<file path="src/rtl/sram_rd_stream.sv">
// Read-request stream to 1-cycle-latency SRAM port, with a credit-managed response buffer.
// Optional write-first bypass for same-cycle read/write collisions: define SRAM_RD_STREAM_BYPASS_EN.
module sram_rd_stream #(
  parameter  int W         = 32,
  parameter  int N         = 8,
  parameter  int BUF_DEPTH = 4,
  localparam int ADDR_W    = $clog2(N),
  localparam int OCC_W     = $clog2(BUF_DEPTH + 1)
) (
  input  logic              clk,
  input  logic              rst,
  input  logic              req_vld,
  input  logic [ADDR_W-1:0] req_addr,
  output logic              req_rdy,
  output logic              rsp_vld,
  output logic [W-1:0]      rsp_data,
  input  logic              rsp_rdy,
  output logic              sram_ren,
  output logic [ADDR_W-1:0] sram_raddr,
  input  logic [W-1:0]      sram_rdata,
  input  logic              sram_wen,
  input  logic [ADDR_W-1:0] sram_waddr,
  input  logic [W-1:0]      sram_wdata,
  output logic [OCC_W-1:0]  occupancy
);

  localparam int PTR_W = $clog2(BUF_DEPTH);

  logic [W-1:0]     buf_q [BUF_DEPTH];
  logic [PTR_W-1:0] wr_ptr;
  logic [PTR_W-1:0] rd_ptr;
  logic [OCC_W-1:0] occ;
  logic [OCC_W-1:0] used;
  logic             inflight;
  logic             live;
  logic             issue;
  logic             capture;
  logic             pop;
  logic [W-1:0]     cap_data;

  function automatic logic [PTR_W-1:0] ptr_inc(input logic [PTR_W-1:0] p);
    return (p == PTR_W'(BUF_DEPTH - 1)) ? '0 : p + 1'b1;
  endfunction

  // A read in flight already owns a buffer slot, so it counts against the credits.
  assign used      = occ + OCC_W'(inflight);
  assign req_rdy   = live && (used < OCC_W'(BUF_DEPTH));
  assign issue     = req_vld && req_rdy;
  assign sram_ren  = issue;
  assign sram_raddr = req_addr;
  assign capture   = inflight;
  assign rsp_vld   = (occ != '0);
  assign pop       = rsp_vld && rsp_rdy;
  assign rsp_data  = buf_q[rd_ptr];
  assign occupancy = used;

  // NOTE: sequential state uses non-blocking assignments so every flop samples pre-edge values.
  always_ff @(posedge clk or posedge rst) begin
    if (rst) begin
      live     <= 1'b0;
      inflight <= 1'b0;
      occ      <= '0;
      wr_ptr   <= '0;
      rd_ptr   <= '0;
    end else begin
      live     <= 1'b1;
      inflight <= issue;
      occ      <= occ + OCC_W'(capture) - OCC_W'(pop);
      if (capture) wr_ptr <= ptr_inc(wr_ptr);
      if (pop)     rd_ptr <= ptr_inc(rd_ptr);
    end
  end

  // NOTE: the storage is reset (it is only a few entries) so rsp_data reads 0 out of reset.
  always_ff @(posedge clk or posedge rst) begin
    if (rst) begin
      for (int i = 0; i < BUF_DEPTH; i++) buf_q[i] <= '0;
    end else if (capture) begin
      buf_q[wr_ptr] <= cap_data;
    end
  end

`ifdef SRAM_RD_STREAM_BYPASS_EN
  logic         byp_q;
  logic [W-1:0] byp_data_q;

  // Snapshot the colliding write at issue; it overrides the SRAM output at capture.
  always_ff @(posedge clk or posedge rst) begin
    if (rst) begin
      byp_q      <= 1'b0;
      byp_data_q <= '0;
    end else if (issue) begin
      byp_q      <= sram_wen && (sram_waddr == req_addr);
      byp_data_q <= sram_wdata;
    end
  end

  assign cap_data = byp_q ? byp_data_q : sram_rdata;
`else
  logic unused_snoop;
  assign unused_snoop = ^{sram_wen, sram_waddr, sram_wdata};
  assign cap_data     = sram_rdata;
`endif

`ifndef SYNTHESIS
  localparam logic [ADDR_W:0] ADDR_LIM = (ADDR_W + 1)'(N);

  addr_in_range: assert property (@(posedge clk) disable iff (rst)
    issue |-> ({1'b0, req_addr} < ADDR_LIM));
`endif

endmodule

</file>
<file path="config.mk">
export PLATFORM = asap7
export DESIGN_NAME = sram_rd_stream
export DESIGN_NICKNAME = d
export VERILOG_FILES = /design/src/rtl/sram_rd_stream.sv
export SDC_FILE = /design/constraint.sdc
export NUM_CORES = 1
export LEC_CHECK = 0
export BUFFER_PORTS_ARGS = -buffer_cell BUFx3_ASAP7_75t_R
export CAP_MARGIN = 30
export CORE_MARGIN = 0.75
export CORE_UTILIZATION = 40
export CORNER = BC
export DETAILED_ROUTE_END_ITERATION = 10
export GPL_TIMING_DRIVEN = 0
export SLEW_MARGIN = 10
export SYNTH_ARGS = -nofsm -noshare
export SYNTH_HDL_FRONTEND = slang
export SYNTH_SLANG_ARGS = --single-unit
</file>
<file path="constraint.sdc">
# times in ps, capacitances in fF
create_clock -name clk -period 570 [get_ports clk]
set_input_delay 0 -clock clk [delete_from_list [all_inputs] [get_ports clk]]
set_output_delay 0 -clock clk [all_outputs]
set_load 3 [all_outputs]
</file>
Word-level counts from Yosys, hierarchy flattened

Cells that the tools add are included.

Bits in latches: 0
Output and inout port bits: 41
Memory bits (writable): 0
Register bits after elaboration: 137
Memories kept: 0
Logic and storage cells: 34
ROM bits: 0

Equality and inequality tests: 2
$lt $le $gt $ge: 4
Divide/modulo/power cells: 0
Multiplexer cells: 8
Shift operators: 0
Reductions and logical operators: 5
Bitwise gates (word level): 2
Multiply operators: 0
$add $sub $neg: 4

Operator list:

| kind                                                        | number |
|---|---|
| bitwise mux 128 bit                                         | 1 |
| 2-to-1 mux 32 bit                                           | 3 |
| binary-select mux 32 bit (select 2 bit)                     | 1 |
| demux 32 bit (select 2 bit)                                 | 1 |
| greater-or-equal comparator 3 bit (second input constant)   | 2 |
| inverter 2 -> 3 bit                                         | 2 |
| adder 2 x 1 -> 2 bit (second input constant)                | 2 |
| == test 2 bit (second input constant)                       | 2 |
| logical AND 1 bit                                           | 4 |
| 2-to-1 mux 2 bit                                            | 2 |
| adder 3 x 1 -> 3 bit                                        | 1 |
| less-than comparator 3 x 1 -> 1 bit (second input constant) | 1 |
| less-than comparator 3 bit (second input constant)          | 1 |
| nonzero test 3 bit                                          | 1 |
| subtractor 3 x 1 -> 3 bit                                   | 1 |

Depth between registers and ports, before layout

Gate-level depths: netlist of the first run.

Depth in word-level cells: 6
Mapped depth: 6

Least setup slack after synthesis of the first run

OpenSTA, ideal clock, no wires.

Path type: reg2reg
From: register wr_ptr[0]
To: register buf_q[10] in the netlist's numbering
Library setup time: 14.6 ps
Stages on the path, launching flop included: 7
Path buffers: 3
Setup slack: 415.4 ps
Data arrival time: 140.0 ps
Cells stage by stage: DFFASRHQNx1 BUFx6f OR3x1 BUFx6f BUFx12f NAND2x1 OA21x2

Word-level cells in the longest chain between the ends: 6
Elaborated cells between the ends (all ways): 7
Those cells by class: 2 x order compare; 3 x mux; 1 x bitwise; 1 x reduce/logical

Ends and longest elaborated chain:

| item                                                                                                                  | line | text |
|---|---|---|
| start: declaration                                                                                                    | 30   | `logic [PTR_W-1:0] wr_ptr;` |
| start signal: assignment                                                                                              | 69   | `if (capture) wr_ptr <= ptr_inc(wr_ptr);` |
| inverter 2 -> 3 bit (implied by the code) *                                                                           | 79   | `buf_q[wr_ptr] <= cap_data;` |
| greater-or-equal comparator 3 bit (implied by the code) / less-than comparator 3 x 1 -> 1 bit (equally long branches) | 79   |  |
| logical AND 1 bit (implied by the code)                                                                               | 79   |  |
| 2-to-1 mux 32 bit (implied by the code)                                                                               | 79   |  |
| demux 32 bit (select 2 bit) *                                                                                         | 79   |  |
| bitwise mux 128 bit *                                                                                                 | 79   |  |
| end signal: indexed assignment                                                                                        | 79   |  |
| end: declaration                                                                                                      | 29   | `logic [W-1:0] buf_q [BUF_DEPTH];` |

Every way passes the cells marked *; elsewhere a longest branch is shown, timed or not.
A chain may end at the register's enable or synchronous reset.

Worst setup path in the final report of the first run

From: register rd_ptr[0]
To: output rsp_data[0]

Word-level cells in the longest chain between the ends: 4

Ends and longest elaborated chain:

| item                                                  | line | text |
|---|---|---|
| start: declaration                                    | 31   | `logic [PTR_W-1:0] rd_ptr;` |
| start signal: assignment                              | 70   | `if (pop) rd_ptr <= ptr_inc(rd_ptr);` |
| inverter 2 -> 3 bit (implied by the code)             | 54   | `assign rsp_data = buf_q[rd_ptr];` |
| binary-select mux 32 bit (select 2 bit)               | 54   |  |
| 2-to-1 mux 32 bit (implied by the code) (2 in series) | 54   |  |
| end: declaration                                      | 16   | `output logic [W-1:0] rsp_data,` |

No other way between the ends. The select of a mux whose other input is x is not followed.

==> results of run 1 <==
==> cell families (layout without fill, tap and decap cells) <==
family	Yosys count	after routing	share of synthesized area
buffers and inverters	177	460	0.101
DFF	137	137	0.479
and+or+nand+nor	183	183	0.158
AOI/OAI and AO/OA	261	261	0.250
other	1	138	0.000404
xor gates and xnor gates	7	7	0.0104
==> synth_stat cells, types with 2 or more instances <==
library cell	count
XNOR2x2	5
INVx2	3
AO21x1	66
AND2x2	35
NOR2x1	3
XOR2x2	2
OR3x1	6
OAI21x1	2
AOI21x1	64
OA211x2	33
BUFx6f	2
BUFx2	48
BUFx12f	3
INVx1	102
DFFASRHQNx1	137
BUFx3	15
AND4x1	33
OR4x1	32
AND3x1	4
BUFx4f	4
NAND2x1	67
OA21x2	96
==> repair_timing <==
action,CTS,global route
endpoints found under the hold margin,200,0
gates resized for setup,0,0
hold buffers,174,0
setup endpoints to repair,0,0
==> stage by stage <==
step | cell area (µm²) | total power, mW
final | 143 | 2.44
after global routing | 143 | 2.51
after CTS | 143 | 2.43
after detailed placement | 125 | 1.98
after global placement | 124 | 1.98
after floorplan | 114 | 1.71
==> worst min-delay path, stage by stage <==
cell and delay [ps]:
BUFx2 10, BUFx2 12, BUFx2 12, BUFx3 11, BUFx2 13, INVx3 8
BUFx16f 18
==> final timing paths <==
check	cells past startpoint	slack (ps)	to
worst min register to register	1	41	buf_q[120]
worst min-delay path	7	0.5	buf_q[33]
worst max-delay path	6	341	rsp_data[0]
min in group clk	6	2	buf_q[94]
worst max register to register	7	381	buf_q[6]
max in group asynchronous	7	501	buf_q[17]
==> state kept, by name, indices dropped and copies added, names as in the netlist <==
| signal | flops |
|---|---|
| rd_ptr | 2 |
| buf_q | 128 |
| wr_ptr | 2 |
| live | 1 |
| capture | 1 |
| occ | 3 |
==> report_power, final <==
part / total [mW] / internal [mW] / switching [mW]
Sequential: 0.760 / 0.641 / 0.119
Combinational: 1.29 / 0.669 / 0.622
Clock: 0.386 / 0.236 / 0.150
Total: 2.44 / 1.55 / 0.890
==> layer usage <==
metal	GRT usage	vias to the layer above	share of wire
M6	0	0	0
M4	0.0230	78	0.071
M3	0.227	452	0.52
M1	-	3243	-
M7	0	-	0
M2	0.247	4963	0.39
M5	0.0188	0	0.017
==> layout make-up <==
cell class,instances,share of cell area
flip-flops and latches,137,0.363
tie cells,138,0.0422
multi-input cells,451,0.318
inverters,105,0.0326
clock inverters,5,0.00255
well taps,120,0.0245
repair buffers,251,0.139
plain buffers,72,0.0445
clock buffers,27,0.0339
==> impl_metrics.json, run 1 <==
{
  "grt-ovfl-total": 0,
  "max_slew.worst_pin.slew_ps": 136,
  "max_cap_viol_count": 0,
  "synth_top_area_frac": 0.479,
  "synth_area_leader_cell": "DFFASRHQNx1",
  "finalSetupTns_ps": 0,
  "post-cts-setup-buffers": 0,
  "cts_tree": "done",
  "vias_per_cell": 6.69,
  "slowest_delay_ps": 38,
  "end_kind": "output pin",
  "final_util": 0.538,
  "die_y_um": 18.0,
  "avgSynthCellArea_um2": 0.141,
  "clockBufferDepth": 2,
  "grt_pass1_vias": 8154,
  "wl_per_cell_um": 2.12,
  "critical_path_class": "reg -> out",
  "track_usage": 0.106,
  "syn_area_um2": 108,
  "synth-seq-area-share": 0.479,
  "core_um2": 266,
  "fin_skew_ps": 3.93,
  "h-tree-depth": 4,
  "critPathMaxFanout": 10,
  "io_buffers": 75,
  "cp-startpoint": "rd_ptr[0]",
  "wl_m2_um": 1090,
  "crit_top_cell": "BUFx3",
  "place_hpwl_um": 1810,
  "fin_nets": 1248,
  "fmax_mhz": 4370,
  "drt_pre_antenna_iters": 4,
  "grt_pass1_wl_um": 4250,
  "leakage_nw": 73.1,
  "area_delta_synth_final_pct": 31.9,
  "rsz0062_at_grt": "false",
  "path_buf_inv": 4,
  "vias": 8736,
  "finalHoldViolations": 0,
  "powerDensity_nw_per_um2": 17000,
  "hold_ws_ps": 0.512,
  "cts_root_buf": "BUFx4",
  "cts_buffers": 17,
  "maxSlewHeadroom": 0.575,
  "worst_slack_ps": 341,
  "fin_crit_ps": 229,
  "clkSinkCount": 137,
  "finalSetupViolCount": 0,
  "startpoint_type": "register",
  "synthCells": 766,
  "dp_cells": 1100,
  "finalMaxSlewViolations": 0,
  "r2r_start": "capture",
  "wl_m3_um": 1440,
  "crit_arrival_ps": 229,
  "clock_latency_ps": 64,
  "synth_area_leaders": "DFFASRHQNx1 (48%), OA21x2 (9.0%), AOI21x1 (6.9%)",
  "grt_max_degree": 51,
  "pre_cts_ws_ps": 391,
  "ir_worst_vdd_mv": 7.16,
  "rows": 60,
  "start_util": 0.408,
  "instances_no_fill": 1306,
  "io_pins": 116,
  "place.gp.congestion": 0.542,
  "drt_wl_total_um": 2780,
  "multiInputGateArea_um2": 45.4,
  "antenna_left": 0,
  "cp.required_ps": 570,
  "clkTransAtPathRegs_ps": 13,
  "drc": 0,
  "synth-async-reset-ratio": 1.00,
  "layout_common_cells": "BUFx2 (227), TIEHIx1 (138), DFFASRHQNx1 (137), INVx1 (101), OA21x2 (96)",
  "final_common_cell": "BUFx2",
  "wl_m4_um": 197,
  "cp_top_family": "buffers and inverters",
  "synth_cell_type_count": 26,
  "fin_crit_sh": 0.401,
  "fillCellCount": 1481,
  "die_x_um": 18.0,
  "antenna_cells": 0,
  "die_area_um2": 323,
  "drive_above_1_share": 0.448,
  "regArea_um2": 51.9,
  "cpMaxStageDelayCell": "DFFASRHQNx1",
  "crit_chain": "BUFx3 > INVx2 > BUFx2 > AOI21x1 > AO21x1 > BUFx3",
  "hold_class": "in -> async",
  "status": "completed",
  "synth_ff_type": "DFFASRHQNx1",
  "synth_seq_cells": 137,
  "ys_warn_count": 1,
  "drtIter0Drc": 184
}
(Power assumes the default switching activity.)
==> run 2, diff against run 1 <==
==> constraint.sdc (replaced) <==
# times in ps, capacitances in fF
create_clock -name clk -period 220 [get_ports clk]
set_input_delay 0 -clock clk [delete_from_list [all_inputs] [get_ports clk]]
set_output_delay 0 -clock clk [all_outputs]
set_load 3 [all_outputs]
==> impl_metrics.json, run 2 (synthesis gave the netlist of run 1 again) <==
{
  "die_x_um": 18.0,
  "fin_nets": 1251,
  "io_buffers": 75,
  "startpoint_type": "register",
  "max_slew.worst_pin.slew_ps": 84.6,
  "fin_crit_sh": 0.994,
  "die_y_um": 18.0,
  "layout_common_cells": "BUFx2 (217), TIEHIx1 (138), DFFASRHQNx1 (137), INVx1 (101), OA21x2 (96)",
  "internal_power_mw": 4.06,
  "cts_buffers": 17,
  "fillCellCount": 1455,
  "hold_start": "sram_rdata[27]",
  "track_usage": 0.107,
  "drt_pre_antenna_iters": 4,
  "rsz0062_at_grt": "true",
  "cp.required_ps": 220,
  "fin_area_um2": 144,
  "area_delta_synth_final_pct": 33.3,
  "critical_path_class": "reg -> out",
  "crit_chain": "BUFx6f > BUFx12f > BUFx6f > OA211x2 > AO21x1 > BUFx3",
  "cp-startpoint": "rd_ptr[0]",
  "end_kind": "output pin",
  "reg_top3": "buf_q: 128 flops, occ: 3 flops",
  "drc": 0,
  "grt_pass1_vias": 8276,
  "clkSinkCount": 137,
  "drt_wl_total_um": 2780,
  "h-tree-depth": 4,
  "switchingPower_mw": 2.35,
  "crit_arrival_ps": 219,
  "finalMaxSlewViolations": 0,
  "top_usage_layer": "M2",
  "core_um2": 266,
  "fmax_mhz": 4580,
  "multiInputGateArea_um2": 45.4,
  "power_mw": 6.41,
  "cts_root_buf": "BUFx4",
  "drtIter0Drc": 180,
  "ir_worst_vdd_mv": 15.7,
  "finalHoldViolations": 0,
  "max_cap_viol_count": 0,
  "start_util": 0.408,
  "switching_share": 0.366,
  "clockBufferDepth": 2,
  "grtUsagem2": 0.253,
  "r2r_start": "capture",
  "placed_cell_area_um2": 125,
  "io_pins": 116,
  "slowest_delay_ps": 42,
  "wl_per_cell_um": 2.12,
  "top_register": "buf_q",
  "leakage_nw": 74.6,
  "fin_skew_ps": 3.69,
  "rows": 60,
  "place_hpwl_um": 1820,
  "fin_crit_ps": 219,
  "drive_above_1_share": 0.449,
  "final_common_cell": "BUFx2",
  "p_comb_frac": 0.536,
  "grt-ovfl-total": 0,
  "place.gp.congestion": 0.544,
  "antenna_left": 0,
  "critPathMaxFanout": 10,
  "antenna_cells": 0,
  "die_area_um2": 323,
  "grt_max_degree": 50,
  "clkTransAtPathRegs_ps": 13,
  "vias_per_cell": 6.64,
  "cts_tree": "done",
  "status": "completed",
  "pwr-share-seq": 0.307,
  "largest_reg_flops": 128,
  "cpMaxStageDelayCell": "DFFASRHQNx1",
  "clkPwrFrac": 0.157,
  "hold_class": "in -> reg",
  "regArea_um2": 51.9,
  "clock_latency_ps": 63,
  "grtUsagem3": 0.229,
  "finalSetupViolCount": 0,
  "grt_pass1_wl_um": 4340,
  "powerDensity_nw_per_um2": 44300,
  "maxSlewHeadroom": 0.736,
  "grt.m4_usage": 0.0256,
  "crit_top_cell": "BUFx6f",
  "vias": 8691
}
run 2: cell types whose count changed in the layout (fill, tap and decap cells not counted), sizes merged:
cell	previous run	this run
INV	110	113
run 2: routing by layer:
layer | wire length (µm) | up-vias
M7 | 0 | -
M6 | 0 | 0
M5 | 40 | 0
M4 | 197 | 68
M3 | 1420 | 450
M2 | 1120 | 4924
M1 | - | 3249
run 2: final cells by class:
| cell class | count | area share |
|---|---|---|
| buffer | 71 | 0.0498 |
| sequential | 137 | 0.359 |
| clock inverter | 8 | 0.00474 |
| tie | 138 | 0.0418 |
| tap | 120 | 0.0242 |
| inverter | 105 | 0.0324 |
| clock buffer | 24 | 0.0319 |
| multi-input combinational | 451 | 0.314 |
| timing repair buffer | 255 | 0.141 |
run 2: power groups by stage:
stage / registers [mW] / logic, mW / clock network (mW)
after floorplan: 1.96 / 2.46 / 0
after global placement: 2.00 / 3.13 / 0
after detailed placement: 1.99 / 3.15 / 0
after CTS: 1.97 / 3.39 / 1.01
after global routing: 2.00 / 3.57 / 1.04
final: 1.97 / 3.43 / 1.01
run 2: worst paths after layout:
check,endpoint,cells after the start,slack (ps)
worst max-delay path,rsp_data[0],6,1
worst min-delay path,buf_q[91],6,2
worst max register to register,buf_q[6],7,34
worst min register to register,buf_q[120],1,41
max in group asynchronous,buf_q[37],10,86
min in group asynchronous,buf_q[25],7,7
run 2: worst max-delay path: cells and delay by family (launching register included):
kind                   cells  cell delay, ps
AOI/OAI and AO/OA          2              41
buffers and inverters      4              69
DFF                        1              42
run 2: what timing repair did:
item | 4_1_cts | 5_1_grt
gates resized for setup | 14 | 14
setup buffers | 1 | 0
pin swaps | 0 | 8
hold buffers | 174 | 2
endpoints found under the hold margin | 194 | 2
setup endpoints to repair | 30 | 32
run 2: through the flow:
step           instances  setup WS, ps  hold slack [ps]  TNS (ps)   util
6_report            1309          1.43             1.51         0  0.543
5_1_grt             1309         -3.93            0.105     -69.0  0.543
4_1_cts             1308        -0.127           0.0609    -0.274  0.541
3_5_place_dp        1101          43.3             7.60         0  0.472
3_3_place_gp        1098          32.2             17.5         0  0.468
2_1_floorplan        903          65.4             4.88         0      -
==> run 3, diff against run 2 <==
--- a/config.mk
+++ b/config.mk
@@ -8,10 +8,11 @@
 export BUFFER_PORTS_ARGS = -buffer_cell BUFx3_ASAP7_75t_R
 export CAP_MARGIN = 30
 export CORE_MARGIN = 0.75
-export CORE_UTILIZATION = 40
+export CORE_UTILIZATION = 45
 export CORNER = BC
 export DETAILED_ROUTE_END_ITERATION = 10
 export GPL_TIMING_DRIVEN = 0
+export PLACE_DENSITY = 0.67
 export SLEW_MARGIN = 10
 export SYNTH_ARGS = -nofsm -noshare
 export SYNTH_HDL_FRONTEND = slang
==> impl_metrics.json, run 3 (synthesis gave the netlist of run 1 again) <==
{
  "status": "completed",
  "antenna_left": 0,
  "clock_latency_ps": 61,
  "place_hpwl_um": 1740,
  "hold_ws_ps": 2.92,
  "cp_top_family": "buffers and inverters",
  "grt-ovfl-total": 0,
  "h-tree-depth": 4,
  "drt_pre_antenna_iters": 4,
  "max_cap_viol_count": 0,
  "drc": 0,
  "fin_crit_ps": 218,
  "io_buffers": 75,
  "fin_nets": 1250,
  "clkSinkCount": 137,
  "crit_arrival_ps": 218,
  "drt_wl_total_um": 2670,
  "finalSetupTns_ps": 0,
  "hold_class": "in -> reg",
  "rsz0062_at_grt": "true",
  "cpMaxStageDelayCell": "DFFASRHQNx1",
  "crit_top_cell": "BUFx3",
  "cts_root_buf": "BUFx4",
  "startpoint_type": "register",
  "final_common_cell": "BUFx2",
  "vias": 8735,
  "drtIter0Drc": 208,
  "core_um2": 239,
  "end_kind": "output pin",
  "wl_m3_um": 1350,
  "path_buf_inv": 3,
  "grt_max_degree": 54,
  "slowest_delay_ps": 43,
  "maxSlewHeadroom": 0.704,
  "rows": 57,
  "cts_buffers": 17,
  "track_usage": 0.116,
  "clkTransAtPathRegs_ps": 13,
  "die_x_um": 17.0,
  "crit_chain": "BUFx6f > BUFx3 > NAND2x1 > OA211x2 > AO21x1 > BUFx3",
  "layout_common_cells": "BUFx2 (219), TIEHIx1 (138), DFFASRHQNx1 (137), INVx1 (101), OA21x2 (96)",
  "io_pins": 116,
  "finalHoldViolations": 0,
  "fmax_mhz": 4580,
  "wl_m2_um": 1020,
  "pre_cts_ws_ps": 42.4,
  "die_y_um": 17.0,
  "fin_crit_sh": 0.992,
  "max_slew.worst_pin.slew_ps": 94.9,
  "cp.required_ps": 220,
  "wl_m4_um": 256,
  "top_register": "buf_q",
  "reg_top3": "buf_q: 128 flops, occ: 3 flops",
  "start_util": 0.454,
  "die_area_um2": 290,
  "finalSetupViolCount": 0,
  "wl_per_cell_um": 2.05,
  "powerDensity_nw_per_um2": 44500,
  "cts_tree": "done",
  "critical_path_class": "reg -> out",
  "leakage_nw": 74.7,
  "grt_pass1_wl_um": 4180,
  "power_mw": 6.43,
  "critPathMaxFanout": 10,
  "place.gp.congestion": 0.551,
  "ir_worst_vdd_mv": 13.7,
  "drive_above_1_share": 0.449,
  "grt_pass1_vias": 7959,
  "largest_reg_flops": 128,
  "clockBufferDepth": 2,
  "worst_slack_ps": 1.74,
  "area_delta_synth_final_pct": 33.2,
  "fin_skew_ps": 3.43,
  "antenna_cells": 0,
  "vias_per_cell": 6.71,
  "finalMaxSlewViolations": 0
}
[run 3: cell count changes in the layout (fill, tap and decap cells not counted), sizes merged]
cell | before | now
BUF | 350 | 354
INV | 113 | 108
[run 3: metrics by stage]
stage          std cells  utilization  instance area, µm²
2_1_floorplan        903            -                 114
3_3_place_gp        1092        0.521                 124
3_5_place_dp        1095        0.525                 125
4_1_cts             1302        0.603                 144
5_1_grt             1302        0.605                 144
6_report            1302        0.605                 144
[run 3: path summary, 6_finish.rpt]
kind	from	to	depth (start not counted)	slack (ps)
max in group asynchronous	rst	buf_q[68]	11	108
max reg2reg	capture	buf_q[92]	6	35
min	sram_rdata[5]	buf_q[5]	6	3
min in group asynchronous	rst	buf_q[24]	8	7
max	rd_ptr[0]	rsp_data[7]	6	2
min reg2reg	buf_q[123]	buf_q[123]	1	41
[run 3: routing by layer]
| metal | GRT usage | up-vias | share of wire |
|---|---|---|---|
| M4 | 0.0260 | 68 | 0.096 |
| M1 | - | 3247 | - |
| M5 | 0.0184 | 0 | 0.017 |
| M7 | 0 | - | 0 |
| M3 | 0.241 | 535 | 0.51 |
| M2 | 0.280 | 4885 | 0.38 |
| M6 | 0 | 0 | 0 |
[run 3: worst reg2reg max path: stages (launching register included)]
cell and delay, ps:
DFFASRHQNx1 39, BUFx3 21, NOR2x2 20, NAND2x1 23, BUFx2 31, OA21x2 24, BUFx2 12
[run 3: layout make-up]
type	count	area [µm²]
Inverter	105	4.68
Multi-Input combinational cell	451	45.4
Sequential cell	137	51.9
Clock inverter	3	0.233
Buffer	71	7.00
Timing Repair Buffer	254	20.4
Tap cell	114	3.32
Fill cell	1271	94.1
Clock buffer	29	5.41
Tie cell	138	6.04
[run 3: where the power goes]
group	leakage, nW	switching (mW)	internal, mW	total, mW
sequential	16.7	0.309	1.66	1.97
clock	5.22	0.377	0.681	1.06
combinational	52.8	1.61	1.79	3.40
[run 3: what timing repair did]
item,CTS,global route
setup buffers,0,1
endpoints found under the setup margin,30,34
endpoints found under the hold margin,227,0
gates resized for setup,6,17
hold buffers,175,0
